## config.mk

```make
export PLATFORM = asap7
export DESIGN_NAME = alu_add_and_or
export DESIGN_NICKNAME = d
export VERILOG_FILES = /design/src/rtl/alu_pkg.sv /design/src/rtl/full_adder.sv /design/src/rtl/alu_add_and_or.sv
export SDC_FILE = /design/constraint.sdc
export NUM_CORES = 1
export LEC_CHECK = 0
export ABC_AREA = 1
export BUFFER_PORTS_ARGS = -buffer_cell BUFx2_ASAP7_75t_R
export CAP_MARGIN = 20
export CELL_PAD_IN_SITES_DETAIL_PLACEMENT = 0
export CELL_PAD_IN_SITES_GLOBAL_PLACEMENT = 1
export CORE_MARGIN = 3
export CORE_UTILIZATION = 43
export CORNER = BC
export CTS_BUF_LIST = BUFx4_ASAP7_75t_R BUFx8_ASAP7_75t_R BUFx16f_ASAP7_75t_R
export CTS_CLUSTER_SIZE = 8
export DETAILED_ROUTE_END_ITERATION = 10
export GPL_ROUTABILITY_DRIVEN = 0
export PLACE_DENSITY_LB_ADDON = 0.1
export SLEW_MARGIN = 25
export SYNTH_ARGS = -nofsm -noshare
export SYNTH_HDL_FRONTEND = slang
export SYNTH_SLANG_ARGS = --single-unit
```

## constraint.sdc

```tcl
# times in ps, capacitances in fF
create_clock -name clk -period 2570 [get_ports clk]
set_clock_uncertainty 15 [all_clocks]
set_input_delay 257 -clock clk [delete_from_list [all_inputs] [get_ports clk]]
set_output_delay 257 -clock clk [all_outputs]
set_load 1 [all_outputs]
```

## src/rtl/alu_pkg.sv

```systemverilog
// Shared ALU control encodings for the execute stage.
// Only AND/OR/ADD are implemented today; the remaining codes are reserved.
package alu_pkg;

    localparam int ALU_CTRL_W = 4;

    localparam logic [ALU_CTRL_W-1:0] ALU_AND  = 4'b0000;
    localparam logic [ALU_CTRL_W-1:0] ALU_OR   = 4'b0001;
    localparam logic [ALU_CTRL_W-1:0] ALU_ADD  = 4'b0010;

    // Reserved for future operations; decoded as invalid by this unit.
    localparam logic [ALU_CTRL_W-1:0] ALU_XOR  = 4'b0011;
    localparam logic [ALU_CTRL_W-1:0] ALU_SLL  = 4'b0100;
    localparam logic [ALU_CTRL_W-1:0] ALU_SRL  = 4'b0101;
    localparam logic [ALU_CTRL_W-1:0] ALU_SUB  = 4'b0110;
    localparam logic [ALU_CTRL_W-1:0] ALU_SRA  = 4'b0111;
    localparam logic [ALU_CTRL_W-1:0] ALU_SLT  = 4'b1000;
    localparam logic [ALU_CTRL_W-1:0] ALU_SLTU = 4'b1001;

    function automatic logic alu_op_defined(input logic [ALU_CTRL_W-1:0] ctrl);
        return (ctrl == ALU_AND) || (ctrl == ALU_OR) || (ctrl == ALU_ADD);
    endfunction

endpackage

```

## src/rtl/full_adder.sv

```systemverilog
// One-bit full adder; chained by the ALU into a ripple-carry adder.
module full_adder (
    input  logic a,
    input  logic b,
    input  logic ci,
    output logic s,
    output logic co
);

    logic p;

    assign p  = a ^ b;
    assign s  = p ^ ci;
    assign co = (a & b) | (ci & p);

endmodule

```

## src/rtl/alu_add_and_or.sv

```systemverilog
// Registered execute-stage ALU: AND, OR and ADD-with-carry, with zero/carry/overflow
// flags and an invalid-op indicator. One cycle of latency, output registers only.
module alu_add_and_or
    import alu_pkg::*;
#(
    parameter int WIDTH = 64
) (
    input  logic                  clk,
    input  logic                  rst_n,
    input  logic                  in_valid,
    input  logic [ALU_CTRL_W-1:0] control,
    input  logic [WIDTH-1:0]      rs1,
    input  logic [WIDTH-1:0]      rs2,
    input  logic                  cin,
    output logic                  out_valid,
    output logic [WIDTH-1:0]      rd,
    output logic                  zero,
    output logic                  carry,
    output logic                  overflow,
    output logic                  op_invalid
);

    // Valid semantics: no backpressure. in_valid=1 at a rising edge captures the
    // operation; out_valid follows one cycle later. in_valid=0 holds rd and flags.

    logic [WIDTH:0]   c;
    logic [WIDTH-1:0] sum;
    logic [WIDTH-1:0] and_res;
    logic [WIDTH-1:0] or_res;

    assign c[0] = cin;

    genvar i;
    generate
        for (i = 0; i < WIDTH; i++) begin : g_bit
            full_adder u_fa (
                .a  (rs1[i]),
                .b  (rs2[i]),
                .ci (c[i]),
                .s  (sum[i]),
                .co (c[i+1])
            );
            assign and_res[i] = rs1[i] & rs2[i];
            assign or_res[i]  = rs1[i] | rs2[i];
        end
    endgenerate

    logic [WIDTH-1:0] res;
    logic             res_carry;
    logic             res_ovf;
    logic             res_inv;
    logic             res_zero;

    always_comb begin
        res       = '0;
        res_carry = 1'b0;
        res_ovf   = 1'b0;
        res_inv   = 1'b0;
        case (control)
            ALU_AND: res = and_res;
            ALU_OR:  res = or_res;
            ALU_ADD: begin
                res       = sum;
                res_carry = c[WIDTH];
                // Signed overflow: carry into the MSB differs from carry out of it.
                res_ovf   = c[WIDTH-1] ^ c[WIDTH];
            end
            default: res_inv = 1'b1;
        endcase
        res_zero = (res == '0);
    end

    always_ff @(posedge clk or negedge rst_n) begin
        if (!rst_n) begin
            out_valid  <= 1'b0;
            rd         <= '0;
            zero       <= 1'b0;
            carry      <= 1'b0;
            overflow   <= 1'b0;
            op_invalid <= 1'b0;
        end else begin
            out_valid <= in_valid;
            if (in_valid) begin
                rd         <= res;
                zero       <= res_zero;
                carry      <= res_carry;
                overflow   <= res_ovf;
                op_invalid <= res_inv;
            end
        end
    end

endmodule

```

* After elaboration in Yosys (flattened, before gate mapping)
Cells that the tools add are included.
** Word-level totals
- Word-level logic and storage cells :: 400
- Output and inout port bits :: 69
- Input port bits :: 136
- Bits in registers :: 69
** Operators by class
- Equal/unequal tests :: 2
- Bitwise operators :: 385
- Reductions and logical operators :: 3
- Multiplexer cells :: 4
** Operators with widths (count)
- case mux 64 bit (3 select lines) :: 1
- XOR 1 bit :: 129
- AND 1 bit :: 128
- OR 1 bit :: 128
- logical NOT 64 bit :: 1
- == test 4 x 1 -> 1 bit (second input constant) :: 1
- == test 4 x 2 -> 1 bit (second input constant) :: 1
- logical NOT 4 bit :: 1
- 2-to-1 mux 1 bit :: 3
- OR reduction 3 bit :: 1

* Depth between registers and ports, before layout
Gate-level depths: netlist of run 1.
- Depth after elaboration :: 131
- Mapped depth :: 105
- Mapped depth without buffers :: 105

* By module
A second synthesis of run 1 with hierarchy kept.
** Second synthesis, totals
- Cell total of the unflattened synthesis :: 983
- Area, all modules :: 117.092 µm²
** Modules (own cells, without submodules)
- alu_add_and_or :: area each 94.697 µm², seq. area each 26.157 µm², instances 1, cells each 791
- full_adder :: area each 0.350 µm², seq. area each 0.000 µm², instances 64, cells each 3

* Worst setup path before layout of run 1
No wires, ideal clock.
- Kind :: input-to-reg
- Start :: input rs2[0]
- End :: register zero
- Data arrival time :: 2020.3 ps
- Setup time :: 6.1 ps
- Slack :: 528.6 ps
- Required time :: 2548.9 ps
- Path buffers :: 0
- Stages on the path :: 105
- Cells stage by stage :: FAx1 INVx1 FAx1 FAx1 FAx1 INVx1 FAx1 INVx1 FAx1 FAx1 FAx1 FAx1 FAx1 FAx1 INVx1 FAx1 INVx1 FAx1 [69 not listed] INVx1 FAx1 INVx1 FAx1 INVx1 FAx1 INVx1 FAx1 FAx1 INVx1 OAI22x1 NOR2x1 NAND2x1 NOR2x1 NAND2x1 NOR2x1 NAND2x1 OAI21x1
** Between the ends
- Word-level cells in the longest chain between the ends :: 130
** Ends and longest elaborated chain
- from (decl) :: RTL line alu_add_and_or.sv:13 : input logic [WIDTH-1:0] rs2,
- XOR 1 bit :: RTL line full_adder.sv:12 : assign p = a ^ b;
- AND 1 bit :: RTL line full_adder.sv:14 : assign co = (a & b) | (ci & p);
- OR 1 bit :: RTL line full_adder.sv:14
- AND 1 bit :: RTL line full_adder.sv:14
- OR 1 bit :: RTL line full_adder.sv:14
- AND 1 bit :: RTL line full_adder.sv:14
- OR 1 bit :: RTL line full_adder.sv:14
- AND 1 bit :: RTL line full_adder.sv:14
- [114 not listed]
- OR 1 bit :: RTL line full_adder.sv:14
- AND 1 bit :: RTL line full_adder.sv:14
- OR 1 bit :: RTL line full_adder.sv:14
- AND 1 bit :: RTL line full_adder.sv:14
- OR 1 bit :: RTL line full_adder.sv:14
- XOR 1 bit :: RTL line full_adder.sv:13 : assign s = p ^ ci;
- case mux 64 bit (3 select lines) (*) :: RTL line alu_add_and_or.sv:59 : case (control)
- logical NOT 64 bit (*) :: RTL line alu_add_and_or.sv:70 : res_zero = (res == '0);
- to (signal assigned) :: RTL line alu_add_and_or.sv:85 : zero <= res_zero;
- to (decl) :: RTL line alu_add_and_or.sv:17 : output logic zero,
Every way passes the cells marked *; elsewhere a longest branch is shown, timed or not.
A chain may end at the register's enable or synchronous reset.

* Worst setup path in the final report of run 1
Ends and elaborated chain as after synthesis.

==> results.cfg, run 1 <==
[yosys]
synth-seq-cells = 69
yosysUniqueCellTypes = 23
async_reset_ff_frac = 1.00
ys_warn_count = 1
syn-instance-count = 948
synth-seq-area-share = 0.239
synth.avg_cell_area_um2 = 0.115
yosys_most_used_dff = DFFASRHQNx1
syn-cell-area_um2 = 109

[worst_setup_path]
end_kind = flip-flop
critical_path.max_stage_delay_ps = 42
critPathKind = in -> reg
cp-start-kind = input pin
worstPathRequired_ps = 2597
path_buf_inv = 34
cp_slowest_cell = FAx1
critPathMostFrequentCell = FAx1
cp_top_family = adder cells
critPathArrivalTime_ps = 2142
cp_max_fo = 3

[timing]
tightest_slew_ps = 203
timing.slew.headroom = 0.364
timing_hold_violations_final = 0
finalMaxSlewViolations = 0
period_minus_slack_ps = 2115
fin_ws_ps = 455
whs_ps = 24.3
setup_tns_ps = 0
grt_setup_unrepaired = no
post-route-period-util = 0.823
fmax_mhz = 473
setup-violations-final = 0

[cells_and_area]
nets = 1400
final_common_cell = NOR2x1
fin_util = 0.526
final_layout_size_suffix_gt1_frac = 0.212
multi_input_area_um2 = 71.9
fillers = 1582
mostFrequentLayoutCells = 249 x NOR2x1, 204 x BUFx2, 186 x INVx1
seqCellArea_um2 = 26.2
area_growth_pct = 19.6
n_antenna_cell = 0

[global_routing]
grt_first_pass_wirelength_um = 4470
grt_pass1_vias = 7576
grt_use_total = 0.0758
grt_max_degree = 68
overflow = 0

[pwr]
power_mw = 0.115
p_leak_nw = 71.5
ir_worst_vdd_v = 0.000315
power_frac_seq = 0.256
p_switching_mw = 0.0521
powerDensity_mw_per_mm2 = 880
intPower_mw = 0.0630
p_comb_frac = 0.490
clockPowerShare = 0.253
p_sw_frac = 0.452

[place]
pre_cts_slack_ps = 388
io_buffer_count = 204
hpwl_um = 2560

[detailed_routing]
ant_nets = 0
wirelength_um = 3030
drtIter0Drc = 164
drc_errors = 0
viasPerCell = 6.13
dr_total_vias = 8097
wl_per_cell_um = 2.30
route.m3.wl_um = 1130
m4_length_um = 425
dr.pass1.iters = 4
wl_m2_um = 1100

[cts]
cts_buffers = 9
cts_hold_buf = 0
post-cts-setup-buffers = 0
clkTransAtPathRegs_ps = 21
cts_tree = built
root_buffer = BUFx4
cts_sinks = 69
cts_resized = 0
clk_path_buf_depth = 2
insertion_delay_ps = 49
h-tree-depth = 3

[floorplan]
initial_core_util = 0.440
chipWidth_um = 22.0
die_y_um = 22.0
rows = 58
die_area_um2 = 482
num_io_pins = 205
coreArea_um2 = 249

[status]
status = finished clean

[flow_run]
max_cap_violations = 0

[min_path]
hold_path_class = reg -> reg
==> cell families (layout without fill, tap and decap cells) <==
group           Yosys count  after routing  share of synthesized area
compound gates          111            111                      0.107
xor+xnor                  1              1                    0.00147
fa+ha+maj                64             64                      0.119
buf+inv                 228            417                      0.104
flops                    69             69                      0.239
other cells               1             69                   0.000400
simple gates            474            474                      0.428
==> through the flow <==
step	instances	instance area, um^2
after global placement	1301	128
after global routing	1321	131
after detailed placement	1301	128
final	1321	131
after CTS	1317	130
after floorplan	1016	112
==> worst paths after layout <==
kind                            slack [ps]  depth (start not counted)             endpoint              start
worst max-delay path                   455                        106     zero$_DFFE_PN0P_             rs2[0]
worst min-delay path                    24                          1    rd[7]$_DFFE_PN0P_  rd[7]$_DFFE_PN0P_
worst max register to register        2472                          3     zero$_DFFE_PN0P_   zero$_DFFE_PN0P_
worst min register to register          24                          1    rd[7]$_DFFE_PN0P_  rd[7]$_DFFE_PN0P_
max in group asynchronous             2242                          2  out_valid$_DFF_PN0_              rst_n
min in group asynchronous              196                          1   rd[15]$_DFFE_PN0P_              rst_n
==> per-layer routing <==
metal | part of all wire | GRT usage
M2 | 0.36 | 0.159
M3 | 0.37 | 0.118
M4 | 0.14 | 0.0472
M5 | 0.12 | 0.0571
M6 | 0 | 0
M7 | 0 | 0
==> final cells by class <==
| type | count | area share |
|---|---|---|
| clock buffers | 11 | 0.00969 |
| clock inverters | 5 | 0.00301 |
| inverters | 189 | 0.0636 |
| multi-input cells | 650 | 0.549 |
| flip-flops and latches | 69 | 0.200 |
| well taps | 116 | 0.0258 |
| tie cells | 69 | 0.0231 |
| repair buffers | 212 | 0.126 |
==> sequential cells by signal (all words and copies together), names as in the netlist <==
register and cells:
overflow 1, out_valid 1, op_invalid 1, rd 64, zero 1, carry 1
==> cells in the mapped netlist, drive strengths merged (2+ instances only) <==
cell type | instances | area [um^2]
AO21 | 64 | 5.60
AO22 | 2 | 0.262
BUF | 39 | 3.12
DFFASRHQN | 69 | 26.2
FA | 64 | 13.1
INV | 189 | 8.30
NAND2 | 137 | 12.0
NAND3 | 66 | 10.7
NOR2 | 252 | 22.2
NOR3 | 3 | 0.481
OAI21 | 21 | 2.45
OAI22 | 22 | 3.21
OR2 | 16 | 1.40
==> power by group through the flow <==
stage | sequential, mW | clock, mW | combinational (mW)
4_1_cts | 0.0296 | 0.0297 | 0.0569
2_1_floorplan | 0.0303 | 0 | 0.0404
5_1_grt | 0.0296 | 0.0310 | 0.0599
3_3_place_gp | 0.0303 | 0 | 0.0566
6_report | 0.0295 | 0.0292 | 0.0565
3_5_place_dp | 0.0303 | 0 | 0.0568
==> worst register-to-register path: stages, from the launching register on <==
cell and delay [ps]:
DFFASRHQNx1 40, INVx1 13, NAND2x1 10, OAI21x1 9
Note: power is estimated with default switching activity, not from simulation.
==> run 2, diff against run 1 <==
Settings changed: CORE_UTILIZATION 43 to 38.
Clock period 2570 ps to 1830 ps, I/O delays scaled along.
==> results.cfg, run 2 (synthesized netlist as in run 1, its figures left out) <==
[status]
status = complete, but fails checks
failed_checks = setup timing

[pwr]
power_mw = 0.166
p_comb_frac = 0.494
ir_worst_vdd_v = 0.000393
clockPowerShare = 0.255
p_switching_mw = 0.0732
p_leak_nw = 74.4
power_frac_seq = 0.251
powerDensity_mw_per_mm2 = 1240
p_sw_frac = 0.442
intPower_mw = 0.0923

[worst_setup_path]
end_kind = flip-flop
cp_slowest_cell = FAx1
critPathArrivalTime_ps = 2050
critPathMostFrequentCell = FAx1
worstPathRequired_ps = 1858
critPathKind = in -> reg
cp_max_fo = 2
cp-start-kind = input pin
critical_path.max_stage_delay_ps = 38

[cts]
h-tree-depth = 3
cts_buffers = 9
cts_hold_buf = 0
insertion_delay_ps = 49
root_buffer = BUFx4
cts_tree = built
clk_path_buf_depth = 2
clkTransAtPathRegs_ps = 18
cts_sinks = 69

[timing]
timing_hold_violations_final = 0
period_minus_slack_ps = 2022
setup-violations-final = 9
setup_tns_ps = -1047
grt_setup_unrepaired = yes
tightest_slew_ps = 214
fmax_mhz = 495
finalMaxSlewViolations = 0
whs_ps = 23.8
post-route-period-util = 1.10
timing.slew.headroom = 0.333
fin_ws_ps = -192

[cells_and_area]
mostFrequentLayoutCells = 249 x NOR2x1, 201 x BUFx2, 186 x INVx1
fillers = 1667
multi_input_area_um2 = 71.9
nets = 1429
stdcell_area_um2 = 134
largest_reg_flops = 64
area_growth_pct = 22.4
regMostFlops = rd
n_antenna_cell = 0
final_layout_size_suffix_gt1_frac = 0.230
final_cells = 1356
fin_util = 0.481
final_common_cell = NOR2x1
seqCellArea_um2 = 26.2

[floorplan]
die_y_um = 23.0
chipWidth_um = 23.0
initial_core_util = 0.393
coreArea_um2 = 278
die_area_um2 = 528
rows = 61
num_io_pins = 205

[place]
dp.cells = 1338
placed_cell_area_um2 = 131
io_buffer_count = 204
hpwl_um = 2670
pre_cts_slack_ps = -274

[detailed_routing]
wirelength_um = 3190
dr.pass1.iters = 4
drc_errors = 0
wl_per_cell_um = 2.36
drtIter0Drc = 173
dr_total_vias = 8228
ant_nets = 0
viasPerCell = 6.07

[global_routing]
grt_use_total = 0.0725
grt_pass1_vias = 7648
grt_first_pass_wirelength_um = 4670
overflow = 0
grt_max_degree = 69

[min_path]
hold_path_class = reg -> reg

[flow_run]
max_cap_violations = 0
==> run 2: cell types whose count changed in the layout (fill, tap and decap cells not counted) <==
cell     previous run  this run
BUFx12f             1         2
INVx5               1         0
BUFx6f              0         1
BUFx4               9        11
INVx3               3         1
BUFx2             204       201
INVx4               1         2
BUFx3               4        34
==> run 2: layout make-up <==
type	instances	area share
multi-input cells	650	0.537
flip-flops and latches	69	0.195
repair buffers	241	0.144
inverters	189	0.0622
well taps	122	0.0266
tie cells	69	0.0225
clock buffers	13	0.0110
clock inverters	3	0.00174
==> run 2: per-layer routing <==
layer / up-vias / GRT usage / routed length, um
M7: - / 0 / 0
M6: 0 / 0 / 0
M5: 2 / 0.0482 / 330
M4: 155 / 0.0473 / 459
M3: 446 / 0.112 / 1210
M2: 4438 / 0.156 / 1190
M1: 3187 / - / -
==> run 2: path summary, 6_finish.rpt <==
| check | startpoint | endpoint | slack, ps | cells after the start |
|---|---|---|---|---|
| min | rd[7]$_DFFE_PN0P_ | rd[7]$_DFFE_PN0P_ | 24 | 1 |
| max reg2reg | zero$_DFFE_PN0P_ | zero$_DFFE_PN0P_ | 1732 | 3 |
| min reg2reg | rd[7]$_DFFE_PN0P_ | rd[7]$_DFFE_PN0P_ | 24 | 1 |
| max in group asynchronous | rst_n | rd[43]$_DFFE_PN0P_ | 1615 | 2 |
| min in group asynchronous | rst_n | rd[0]$_DFFE_PN0P_ | 123 | 1 |
| max | rs2[0] | zero$_DFFE_PN0P_ | -192 | 106 |
==> run 2: power groups by stage <==
stage	Sequential, mW	Clock, mW	Combinational (mW)
2_1_floorplan	0.0425	0	0.0567
3_3_place_gp	0.0426	0	0.0817
3_5_place_dp	0.0426	0	0.0824
4_1_cts	0.0415	0.0434	0.0830
5_1_grt	0.0416	0.0456	0.0868
6_report	0.0415	0.0423	0.0818
==> run 2: repair_timing <==
| item | in CTS | in global routing |
|---|---|---|
| gates resized for setup | 8 | 0 |
| setup endpoints to repair | 11 | 13 |
| pin swaps | 5 | 25 |
| setup buffers | 3 | 3 |
==> run 2: critical path: cells and delay by family <==
| kind | cells | cell delay (ps) |
|---|---|---|
| buffers and inverters | 34 | 424 |
| AND/OR/NAND/NOR | 6 | 66 |
| AO/OA/AOI/OAI | 2 | 20 |
| adder cells (fa/ha/maj) | 64 | 1344 |
==> run 3, diff against run 2 <==
Settings changed: ABC_AREA 1 to default, CORE_UTILIZATION 38 to 37.
==> results.cfg, run 3 <==
[status]
status = complete, but fails checks
failed_checks = setup timing

[worst_setup_path]
reg2reg_depth = 2
critPathMostFrequentCell = FAx1
reg2reg_to = rd[43]$_DFFE_PN0P_
critical_path.max_stage_delay_ps = 35
end_kind = flip-flop
reg2reg_slack_ps = 1722
critPathKind = in -> reg
critPathArrivalTime_ps = 2078
worstPathRequired_ps = 1847
cp-start-kind = input pin
cp_max_fo = 2
cp_slowest_cell = FAx1
r2r_start = rd[43]$_DFFE_PN0P_

[timing]
setup-violations-final = 9
fin_ws_ps = -230
timing_hold_violations_final = 0
fmax_mhz = 485
post-route-period-util = 1.13
timing.slew.headroom = 0.367
grt_setup_unrepaired = yes
tightest_slew_ps = 203
period_minus_slack_ps = 2060
finalMaxSlewViolations = 0

[yosys]
synth_comb_area_leader = compound AO/OA/AOI/OAI gates
yosys.area_share.simple = 0.162
ys_warn_count = 1
yosys-top-cells-count = 189 x INVx1, 69 x DFFASRHQNx1, 65 x OA21x2
synth_xor_area_frac = 0.00184
async_reset_ff_frac = 1.00
yosys-top-cells-area = DFFASRHQNx1 30%, FAx1 15%, INVx1 9.5%
synth-seq-cells = 69
synthAdderAreaFrac = 0.150
yosysUniqueCellTypes = 28
synth_top_area_frac = 0.300
synth.avg_cell_area_um2 = 0.125
synth_most_common_cell = INVx1
synth_compound_area_frac = 0.247
syn-cell-area_um2 = 87.2
yosys_most_used_dff = DFFASRHQNx1
syn-instance-count = 697
synth_top_cell_by_area = DFFASRHQNx1
synth-seq-area-share = 0.300

[detailed_routing]
ant_nets = 0
viasPerCell = 7.10
wl_per_cell_um = 2.91
drc_errors = 0
drtIter0Drc = 249
dr.pass1.iters = 4
wirelength_um = 3110
dr_total_vias = 7588

[cells_and_area]
n_antenna_cell = 0
area_growth_pct = 24.0
fin_util = 0.476
stdcell_area_um2 = 108
nets = 1153
largest_reg_flops = 64
final_common_cell = BUFx2
final_cells = 1068
regMostFlops = rd
mostFrequentLayoutCells = 201 x BUFx2, 188 x INVx1, 69 x DFFASRHQNx1, 69 x TIEHIx1, 65 x OA21x2
final_layout_size_suffix_gt1_frac = 0.408

[cts]
h-tree-depth = 3
root_buffer = BUFx4
clkTransAtPathRegs_ps = 18
cts_tree = built
clk_path_buf_depth = 2
insertion_delay_ps = 48
cts_buffers = 9
cts_sinks = 69

[place]
dp.cells = 1050
pre_cts_slack_ps = -297
hpwl_um = 2510
placed_cell_area_um2 = 106
io_buffer_count = 204

[min_path]
hold_path_class = reg -> reg
min_delay_path_depth = 1
hold_end = op_invalid$_DFFE_PN0P_
holdCritStartpoint = op_invalid$_DFFE_PN0P_

[pwr]
ir_worst_vdd_v = 0.000430
power_mw = 0.166
p_leak_nw = 59.5
powerDensity_mw_per_mm2 = 1530

[flow_run]
max_cap_violations = 0

[floorplan]
die_y_um = 21.4
num_io_pins = 205
chipWidth_um = 21.4
coreArea_um2 = 227
initial_core_util = 0.384
rows = 55
die_area_um2 = 456

[global_routing]
grt_max_degree = 79
grt_pass1_vias = 7151
grt_first_pass_wirelength_um = 4500
overflow = 0
grt_use_total = 0.0804
run 3: metrics by stage:
| stage | hold WS [ps] | setup TNS [ps] |
|---|---|---|
| after floorplan | 22.3 | -532 |
| after global placement | 24.2 | -1419 |
| after detailed placement | 24.7 | -1839 |
| after CTS | 24.9 | -1286 |
| after global routing | 26.1 | -2248 |
| final | 24.6 | -1143 |
run 3: cells by family (layout without fill, tap and decap cells):
kind of cell	Yosys count	count (layout)
compound gates	174	174
simple gates	151	151
other cells	1	69
buf+inv	237	430
flops	69	69
xor+xnor	1	1
fa+ha+maj	64	64
run 3: critical path: cells and delay by family:
| family | cells | cell delay (ps) |
|---|---|---|
| AND/OR/NAND/NOR | 3 | 79 |
| buffers and inverters | 33 | 414 |
| adder cells (fa/ha/maj) | 64 | 1352 |
| AO/OA/AOI/OAI | 2 | 37 |
run 3: layout make-up:
cell class / instances / area, um^2
Clock buffer: 10 / 1.09
Clock inverter: 6 / 0.452
Fill cell: 1282 / 119
Inverter: 190 / 8.41
Multi-Input combinational cell: 390 / 48.9
Sequential cell: 69 / 26.2
Tap cell: 110 / 3.21
Tie cell: 69 / 3.02
Timing Repair Buffer: 224 / 16.9
run 3: power breakdown:
group	internal, mW	switching [mW]	total [mW]
Sequential	0.0499	0.00396	0.0539
Combinational	0.0359	0.0375	0.0735
Clock	0.0158	0.0228	0.0386
Total	0.102	0.0643	0.166
run 3: how the worst max path moves through the flow:
| stage | from | to | slack [ps] | cells past startpoint |
|---|---|---|---|---|
| 2_1_floorplan | rs2[0] | zero$_DFFE_PN0P_ | -161 | 101 |
| 3_3_place_gp | rs2[0] | zero$_DFFE_PN0P_ | -257 | 102 |
| 3_5_place_dp | rs2[0] | zero$_DFFE_PN0P_ | -297 | 102 |
| 4_1_cts | rs2[0] | zero$_DFFE_PN0P_ | -246 | 102 |
| 5_1_grt | rs2[0] | zero$_DFFE_PN0P_ | -335 | 102 |
| 6_report | rs2[0] | zero$_DFFE_PN0P_ | -230 | 102 |
run 3: repair_timing:
action                                  in CTS  in global routing
hold buffers                                 0                  0
setup buffers                                6                  3
endpoints found under the setup margin      10                 13
pin swaps                                    2                  2
hold endpoints to repair                     0                  0
resized for setup                            8                  0
run 3: metal layers:
| layer | global-route usage | share of wire | routed length, um |
|---|---|---|---|
| M7 | 0 | 0 | 0 |
| M6 | 0 | 0 | 0 |
| M5 | 0.0532 | 0.11 | 338 |
| M4 | 0.0615 | 0.17 | 535 |
| M3 | 0.131 | 0.39 | 1210 |
| M2 | 0.157 | 0.33 | 1020 |
